$ cat src/rtl/pc_gen_if.sv
// Fetch-address generator bus: event inputs from branch/exception logic,
// fetch address and return-stack status back out.
//   master: stall, trap, redirect_valid/addr, call_valid/target, ret_valid -> ;
//           <- pc, pc_seq, ras_count, ras_miss
//   slave : mirror of master (used by pc_gen)
interface pc_gen_if #(
  parameter int unsigned XLEN      = 32,
  parameter int unsigned RAS_DEPTH = 4
);
  localparam int unsigned CW = $clog2(RAS_DEPTH) + 1;

  logic            stall;
  logic            trap;
  logic            redirect_valid;
  logic [XLEN-1:0] redirect_addr;
  logic            call_valid;
  logic [XLEN-1:0] call_target;
  logic            ret_valid;
  logic [XLEN-1:0] pc;
  logic [XLEN-1:0] pc_seq;
  logic [CW-1:0]   ras_count;
  logic            ras_miss;

  modport master (
    output stall, trap, redirect_valid, redirect_addr,
           call_valid, call_target, ret_valid,
    input  pc, pc_seq, ras_count, ras_miss
  );

  modport slave (
    input  stall, trap, redirect_valid, redirect_addr,
           call_valid, call_target, ret_valid,
    output pc, pc_seq, ras_count, ras_miss
  );
endinterface

$ cat src/rtl/pc_gen.sv
// Fetch PC register with prioritised next-PC selection (trap, redirect,
// call/return via a circular return-address stack, stall, sequential).
//   clk    : clock, rising edge
//   rst    : asynchronous active-high reset
//   io_bus : pc_gen_if.slave -- events in; pc (registered), pc_seq (comb),
//            ras_count / ras_miss (registered) out
module pc_gen #(
  parameter int unsigned     XLEN        = 32,
  parameter logic [XLEN-1:0] RESET_VEC   = XLEN'(32'h0000_0000),
  parameter logic [XLEN-1:0] TRAP_VEC    = XLEN'(32'h0000_0100),
  parameter int unsigned     INSTR_BYTES = 4,
  parameter int unsigned     RAS_DEPTH   = 4
) (
  input  logic     clk,
  input  logic     rst,
  pc_gen_if.slave  io_bus
);
  localparam int unsigned PW = $clog2(RAS_DEPTH);
  localparam int unsigned CW = PW + 1;
  localparam logic [XLEN-1:0] ALIGN_MASK = ~(XLEN'(INSTR_BYTES - 1));

  function automatic logic [XLEN-1:0] align_addr(input logic [XLEN-1:0] a);
    return a & ALIGN_MASK;
  endfunction

  logic [XLEN-1:0] r_pc;
  logic [CW-1:0]   r_count;
  logic [PW-1:0]   r_ptr;     // next free slot; top entry is r_ptr-1
  logic            r_miss;
  logic [XLEN-1:0] r_ras [RAS_DEPTH];

  logic [XLEN-1:0] w_pc_seq;
  logic [PW-1:0]   w_top_idx;
  logic [XLEN-1:0] w_pc_next;
  logic [CW-1:0]   w_count_next;
  logic [PW-1:0]   w_ptr_next;
  logic            w_miss_next;
  logic            w_wr_en;
  logic [PW-1:0]   w_wr_idx;

  assign w_pc_seq  = r_pc + XLEN'(INSTR_BYTES);
  assign w_top_idx = r_ptr - PW'(1);

  // Next-PC / RAS decision, highest priority first
  always_comb begin
    w_pc_next    = r_pc;
    w_count_next = r_count;
    w_ptr_next   = r_ptr;
    w_miss_next  = 1'b0;
    w_wr_en      = 1'b0;
    w_wr_idx     = r_ptr;
    if (io_bus.trap) begin
      w_pc_next    = align_addr(TRAP_VEC);
      w_count_next = '0;
    end else if (io_bus.redirect_valid) begin
      w_pc_next = align_addr(io_bus.redirect_addr);
    end else if (io_bus.ret_valid && io_bus.call_valid) begin
      // Tail call: swap the top return address instead of pop+push
      w_pc_next = align_addr(io_bus.call_target);
      w_wr_en   = 1'b1;
      if (r_count == '0) begin
        w_wr_idx     = r_ptr;
        w_ptr_next   = r_ptr + PW'(1);
        w_count_next = CW'(1);
        w_miss_next  = 1'b1;
      end else begin
        w_wr_idx = w_top_idx;
      end
    end else if (io_bus.ret_valid) begin
      if (r_count != '0) begin
        w_pc_next    = r_ras[w_top_idx];
        w_ptr_next   = w_top_idx;
        w_count_next = r_count - CW'(1);
      end else begin
        w_pc_next   = w_pc_seq;
        w_miss_next = 1'b1;
      end
    end else if (io_bus.call_valid) begin
      // Push on full overwrites the oldest slot; count saturates
      w_pc_next  = align_addr(io_bus.call_target);
      w_wr_en    = 1'b1;
      w_ptr_next = r_ptr + PW'(1);
      if (r_count != CW'(RAS_DEPTH)) w_count_next = r_count + CW'(1);
    end else if (!io_bus.stall) begin
      w_pc_next = w_pc_seq;
    end
  end

  // State registers
  always_ff @(posedge clk or posedge rst) begin
    if (rst) begin
      r_pc    <= align_addr(RESET_VEC);
      r_count <= '0;
      r_ptr   <= '0;
      r_miss  <= 1'b0;
    end else begin
      r_pc    <= w_pc_next;
      r_count <= w_count_next;
      r_ptr   <= w_ptr_next;
      r_miss  <= w_miss_next;
    end
  end

  // Stack storage needs no reset; validity is tracked by r_count
  always_ff @(posedge clk) begin
    if (w_wr_en) r_ras[w_wr_idx] <= w_pc_seq;
  end

  assign io_bus.pc        = r_pc;
  assign io_bus.pc_seq    = w_pc_seq;
  assign io_bus.ras_count = r_count;
  assign io_bus.ras_miss  = r_miss;
endmodule

$ cat src/flat_wrapper.sv
// flat-port wrapper written by rule: the top's interface ports become plain ports
module pc_gen_flat 
#(
  parameter int unsigned     XLEN        = 32,
  parameter logic [XLEN-1:0] RESET_VEC   = XLEN'(32'h0000_0000),
  parameter logic [XLEN-1:0] TRAP_VEC    = XLEN'(32'h0000_0100),
  parameter int unsigned     INSTR_BYTES = 4,
  parameter int unsigned     RAS_DEPTH   = 4
)
  (clk, rst, io_bus_stall, io_bus_trap, io_bus_redirect_valid, io_bus_redirect_addr, io_bus_call_valid, io_bus_call_target, io_bus_ret_valid, io_bus_pc, io_bus_pc_seq, io_bus_ras_count, io_bus_ras_miss);
  pc_gen_if #(.XLEN(XLEN), .RAS_DEPTH(RAS_DEPTH)) io_bus_i ();
  input  logic clk;
  input  logic rst;
  input wire logic [$bits(io_bus_i.stall)-1:0] io_bus_stall;
  input wire logic [$bits(io_bus_i.trap)-1:0] io_bus_trap;
  input wire logic [$bits(io_bus_i.redirect_valid)-1:0] io_bus_redirect_valid;
  input wire logic [$bits(io_bus_i.redirect_addr)-1:0] io_bus_redirect_addr;
  input wire logic [$bits(io_bus_i.call_valid)-1:0] io_bus_call_valid;
  input wire logic [$bits(io_bus_i.call_target)-1:0] io_bus_call_target;
  input wire logic [$bits(io_bus_i.ret_valid)-1:0] io_bus_ret_valid;
  output wire logic [$bits(io_bus_i.pc)-1:0] io_bus_pc;
  output wire logic [$bits(io_bus_i.pc_seq)-1:0] io_bus_pc_seq;
  output wire logic [$bits(io_bus_i.ras_count)-1:0] io_bus_ras_count;
  output wire logic [$bits(io_bus_i.ras_miss)-1:0] io_bus_ras_miss;
  assign io_bus_i.stall = io_bus_stall;
  assign io_bus_i.trap = io_bus_trap;
  assign io_bus_i.redirect_valid = io_bus_redirect_valid;
  assign io_bus_i.redirect_addr = io_bus_redirect_addr;
  assign io_bus_i.call_valid = io_bus_call_valid;
  assign io_bus_i.call_target = io_bus_call_target;
  assign io_bus_i.ret_valid = io_bus_ret_valid;
  assign io_bus_pc = io_bus_i.pc;
  assign io_bus_pc_seq = io_bus_i.pc_seq;
  assign io_bus_ras_count = io_bus_i.ras_count;
  assign io_bus_ras_miss = io_bus_i.ras_miss;
  pc_gen #(.XLEN(XLEN), .RESET_VEC(RESET_VEC), .TRAP_VEC(TRAP_VEC), .INSTR_BYTES(INSTR_BYTES), .RAS_DEPTH(RAS_DEPTH)) u_core (.clk(clk), .rst(rst), .io_bus(io_bus_i));
endmodule
$ cat config.mk
export PLATFORM = asap7
export DESIGN_NAME = pc_gen_flat
export DESIGN_NICKNAME = d
export VERILOG_FILES = /design/src/rtl/pc_gen_if.sv /design/src/rtl/pc_gen.sv /design/src/flat_wrapper.sv
export SDC_FILE = /design/constraint.sdc
export NUM_CORES = 1
export LEC_CHECK = 0
export BUFFER_PORTS_ARGS = -buffer_cell BUFx2_ASAP7_75t_R
export CAP_MARGIN = 30
export CORE_MARGIN = 1.2
export CORE_UTILIZATION = 49
export CORNER = TC
export DETAILED_ROUTE_END_ITERATION = 10
export HOLD_SLACK_MARGIN = 6.0
export PLACE_DENSITY = 0.75
export REMOVE_ABC_BUFFERS = 1
export SLEW_MARGIN = 10
export SYNTH_ARGS = -nofsm -noshare
export SYNTH_HDL_FRONTEND = slang
export SYNTH_SLANG_ARGS = --single-unit
$ cat constraint.sdc
# times in ps, capacitances in fF
create_clock -name clk -period 440 [get_ports clk]
set_clock_uncertainty 10 [all_clocks]
set_input_delay 44 -clock clk [delete_from_list [all_inputs] [get_ports clk]]
set_output_delay 44 -clock clk [all_outputs]
set_load 2 [all_outputs]
# After elaboration in Yosys (flattened, before gate mapping)
# Memories as Yosys holds them, arrays and structs flattened.
# Cells that the tools add are included.
[op_classes]
n_mux = 37
bitwise_logic = 2
n_div = 0
mul = 0
addsub = 5
shifts = 0
eq_ne = 7
order_cmp = 0
n_reduce_logical = 8
[ops]
columns = ["op", "count"]
rows = [
  ["two-way mux 32 bit", 7],
  ["adder 32 x 3 -> 32 bit (second input constant)", 1],
  ["two-way mux 3 bit", 8],
  ["two-way mux 2 bit", 9],
  ["two-way mux 1 bit", 13],
  ["AND reduction 5 bit", 2],
  ["nonzero test 4 bit", 2],
  ["inequality test 3 bit (second input constant)", 2],
  ["inequality test 6 x 1 -> 1 bit (second input constant)", 1],
  ["nonzero test 3 bit", 2],
  ["inequality test 2 bit (second input constant)", 2],
  ["inequality test 4 x 2 -> 1 bit (second input constant)", 1],
  ["adder 3 x 1 -> 3 bit (second input constant)", 1],
  ["logical NOT 3 bit", 1],
  ["inequality test 3 x 1 -> 1 bit (second input constant)", 1],
  ["subtractor 3 x 1 -> 3 bit (second input constant)", 1],
  ["adder 2 x 1 -> 2 bit (second input constant)", 1],
  ["NOT 1 bit", 2],
  ["subtractor 2 x 1 -> 2 bit (second input constant)", 1],
  ["logical AND 1 bit", 1],
]
[totals]
word_cells = 64
register_bits = 38
n_memories = 1
ram_bits = 128
romBits = 0
latch_bits = 0
[memory_table]
columns = ["name", "words", "word_bits", "read_ports", "rd_ports_with_merged_regs", "wr", "line", "text"]
rows = [
  ["u_core.r_ras", 4, 32, 1, 0, 1, "pc_gen.sv:30", "logic [XLEN-1:0] r_ras [RAS_DEPTH];"],
]

# Longest topological paths before layout
[depth]
word_depth = 7
mapped_depth = 10
depth_no_buf = 6

# Worst setup path after synthesis
# Ideal clock, no wire load.
[synth_path]
path_type = "flip-flop to output port"
start = "register u_core.r_pc[2], in the netlist u_core.io_bus.pc[2]"
end = "output io_bus_pc_seq[23]"
required_ps = 386.0
path_slack_ps = 74.2
stages_incl_launch_ff = 9
arrival_ps = 311.8
path_cell_list = "DFFASRHQNx1 -> BUFx6f -> OR4x1 -> OR2x2 -> BUFx6f -> OR3x1 -> BUFx6f -> OR3x1 -> AND2x2"
[synth_via]
elab_chain_cells = 1
[synth_lines]
columns = ["item", "line", "text"]
rows = [
  ["start: declaration", "pc_gen.sv:26", "logic [XLEN-1:0] r_pc;"],
  ["start signal: assignment", "pc_gen.sv:92", "r_pc <= align_addr(RESET_VEC);"],
  ["start signal: assignment", "pc_gen.sv:97", "r_pc <= w_pc_next;"],
  ["adder 32 x 3 -> 32 bit", "pc_gen.sv:41", "assign w_pc_seq = r_pc + XLEN'(INSTR_BYTES);"],
  ["end: declaration", "flat_wrapper.sv:22", "output wire logic [$bits(io_bus_i.pc_seq)-1:0] io_bus_pc_seq;"],
]
# No other way between the ends.

# Final worst setup path
[layout_path]
start = "register u_core.r_pc[15], in the netlist u_core.io_bus.pc[15]"
end = "output io_bus_pc_seq[23]"
# Same word-level chain as after synthesis.

==> results.md <==
- Status: finished, violations left
- Failing checks: setup timing
- Initial Util: 0.498
- Final min period: 458 ps
- Worst-path fanout max: 5
- Hold Crit Class: input pin to register
- Layout cell share with drive strength beyond 1: 0.453
- Sw frac: 0.315
- Antenna Nets Post-Route: 0
- Placed instance area: 148 um^2
- Clk slew on worst S/H paths: 17 ps
- Die Width: 19.1 um
- IO Count: 139
- #FFs+latches synth: 166
- Max clock buf depth: 2
- WL/cell: 2.41 um
- Drt pass-1 iters: 4
- DR iter-0 viols: 274
- Primary FF master, synth: DFFHQNx1
- Sequential fraction of the synthesis area: 0.380
- First-pass GRT wire length: 5240 um
- Highest-count cells in the layout ignoring fill and taps: BUFx2, AO21x1, DFFHQNx1
- Switching power: 671 uW
- Clk Latency, worst-skew pair: 87 ps
- Via count: 11,038
- Worst slack, placed: 37.8 ps
- Clock power frac: 0.225
- Number of global-route vias before repair: 9,780
- Finished Layout Cells: 1,450
- Reg2reg path depth: 8
- Layout area overhead: 20.6%
- Pwr dens: 13,000 nW/um^2
- Final setup fails: 12
- Worst vdd ir: 5.47 mV
- Worst Path Arrival: 404 ps
- CTS sink count: 166
- Synth warn: 1
- Unique masters post-synth: 35
- ANT cells: 0
- Die Ht: 19.1 um
- Synthesized area: 136 um^2
- Fin nets: 1,386
- Commonest non-fill, non-tap cell in the layout: BUFx2
- Pint: 1.46 mW
- Startpoint Class: register
- Final hold violation count: 0
- Number of remaining DRC errors: 0
- CP endpoint kind: primary output
- GP Congestion: 0.544
- Max-slew violation count: 0
- Gr ovfl total: 0
- Final Cycle Share: 1.04
- RSZ-0062 raised after global routing: true
- Leakage: 146 nW
- Required @ worst endpoint: 386 ps
- Post-Synthesis Cells: 1,082
- Fmax: 2180 MHz
- CTS buffer count: 17
- Die ar.: 363 um^2
- Largest net degree at the start of global routing: 117
- Core Rows: 61
- Worst Tran Pin Value: 198 ps
- Ys async rst share: 0.229
- Root buf cell: BUFx4
- Worst rel slew slack: 0.380
- Comb power frac: 0.386
- Inst Count DP: 1,325
- Port buffer count: 134
- Fin worst setup slack: -18.3 ps
- Final TNS setup: -112 ps
- Max-Cap Viols: 0
- Final Cell Area: 164 um^2
- H-tree depth: 4
- Dpl hpwl: 2260 um
- Mean Syn Cell Area: 0.126 um^2
- CTS tree: built
- Via/cell ratio: 7.61
- Core area: 273 um^2
- Sequential share of power: 0.389
- Hold depth: 4
- Drt total wl: 3500 um
- Kind of critical path: register to primary output
- Fin util: 0.601
- Gr usage total: 0.114
path summary, 6_finish.rpt:
check                                       from                    to  slack, ps
max reg2reg                 u_core.io_bus.pc[15]  u_core.io_bus.pc[24]         54
min reg2reg                  u_core.r_ras[2][15]   u_core.r_ras[2][15]         55
min                        io_bus_call_target[6]   u_core.io_bus.pc[6]         10
max                         u_core.io_bus.pc[15]     io_bus_pc_seq[23]        -18
max in group asynchronous                    rst  u_core.io_bus.pc[14]        347
min in group asynchronous                    rst   u_core.io_bus.pc[0]         25
area by class of cell:
cell class	count	area (um^2)
repair buffers	260	21.1
clock buffers	25	5.85
fillers	1381	109
well taps	122	3.56
multi-input cells	719	74.1
flip-flops and latches	166	51.7
clock inverters	7	1.12
tie cells	38	1.66
inverters	113	4.96
metal layers:
| metal | GRT usage | part of all wire | wire (um) | vias to the layer above |
|---|---|---|---|---|
| M5 | 0.0206 | 0.022 | 78 | 0 |
| M4 | 0.0312 | 0.13 | 457 | 102 |
| M2 | 0.272 | 0.36 | 1250 | 5947 |
| M6 | 0 | 0 | 0 | 0 |
| M7 | 0 | 0 | 0 | - |
| M3 | 0.231 | 0.49 | 1710 | 864 |
| M1 | - | - | - | 4125 |
sequential cells by signal, indices dropped and copies added, names as in the netlist:
| signal | count |
|---|---|
| u_core.io_bus.ras_miss | 1 |
| u_core.r_ptr | 2 |
| u_core.io_bus.ras_count | 3 |
| u_core.io_bus.pc | 32 |
| u_core.r_ras | 128 |
worst max-delay path, stage by stage, from the launching register on:
cell and delay [ps]:
DFFASRHQNx1 69, OR4x1 42, OR5x2 70, OR3x2 51, OR3x1 40, AND2x4 25
BUFx6f 17
power by group through the flow:
| stage | logic (mW) | registers [mW] | clock network [mW] |
|---|---|---|---|
| global placement | 0.781 | 0.845 | 0 |
| global route | 0.862 | 0.838 | 0.494 |
| finish | 0.824 | 0.830 | 0.480 |
| CTS | 0.810 | 0.830 | 0.479 |
| detailed placement | 0.787 | 0.846 | 0 |
| floorplan | 0.614 | 0.890 | 0 |
repair_timing:
| item | CTS | global route |
|---|---|---|
| hold buffers | 62 | 5 |
| cloned | 1 | 0 |
| pin swaps | 9 | 23 |
| endpoints found under the hold margin | 66 | 5 |
| setup endpoints to repair | 16 | 17 |
| setup buffers | 9 | 16 |
| gates resized for setup | 24 | 25 |
per-stage QoR:
step                      hold slack (ps)  total power, mW
after floorplan                      35.6             1.50
after global placement               54.2             1.63
after detailed placement             54.5             1.63
after CTS                            6.43             2.12
after global routing                 6.17             2.19
final                                10.4             2.13
cell usage after synthesis (3+ instances only):
| cell type | n | area (um^2) |
|---|---|---|
| AND2x2 | 68 | 5.95 |
| AND3x1 | 21 | 1.84 |
| AO21x1 | 148 | 12.9 |
| AO221x1 | 15 | 2.19 |
| AO222x2 | 5 | 0.875 |
| AO31x2 | 5 | 1.17 |
| AO32x1 | 5 | 0.583 |
| AOI211x1 | 4 | 0.700 |
| AOI21x1 | 3 | 0.350 |
| AOI221x1 | 3 | 0.612 |
| BUFx2 | 79 | 5.76 |
| BUFx6f | 3 | 0.437 |
| DFFASRHQNx1 | 38 | 14.4 |
| DFFHQNx1 | 128 | 37.3 |
| INVx1 | 113 | 4.94 |
| NAND2x1 | 104 | 9.10 |
| NAND3x1 | 3 | 0.481 |
| NOR2x1 | 47 | 4.11 |
| NOR3x1 | 3 | 0.481 |
| OA211x2 | 75 | 8.75 |
| OA21x2 | 96 | 9.80 |
| OA22x2 | 7 | 1.02 |
| OA31x2 | 4 | 0.875 |
| OAI21x1 | 6 | 0.700 |
| OR2x2 | 15 | 1.31 |
| OR3x1 | 38 | 3.32 |
| OR4x1 | 15 | 1.53 |
| XNOR2x2 | 20 | 3.21 |
logic make-up (layout without fill, tap and decap cells):
logic type | count (synthesis) | in the layout | synth area share
AO/OA/AOI/OAI | 377 | 377 | 0.299
XOR/XNOR | 23 | 23 | 0.0272
buffers and inverters | 197 | 405 | 0.0832
flip-flops | 166 | 166 | 0.380
other | 1 | 38 | 0.000321
AND/OR/NAND/NOR | 318 | 319 | 0.210
No activity file was read; power rests on OpenSTA's default activity.
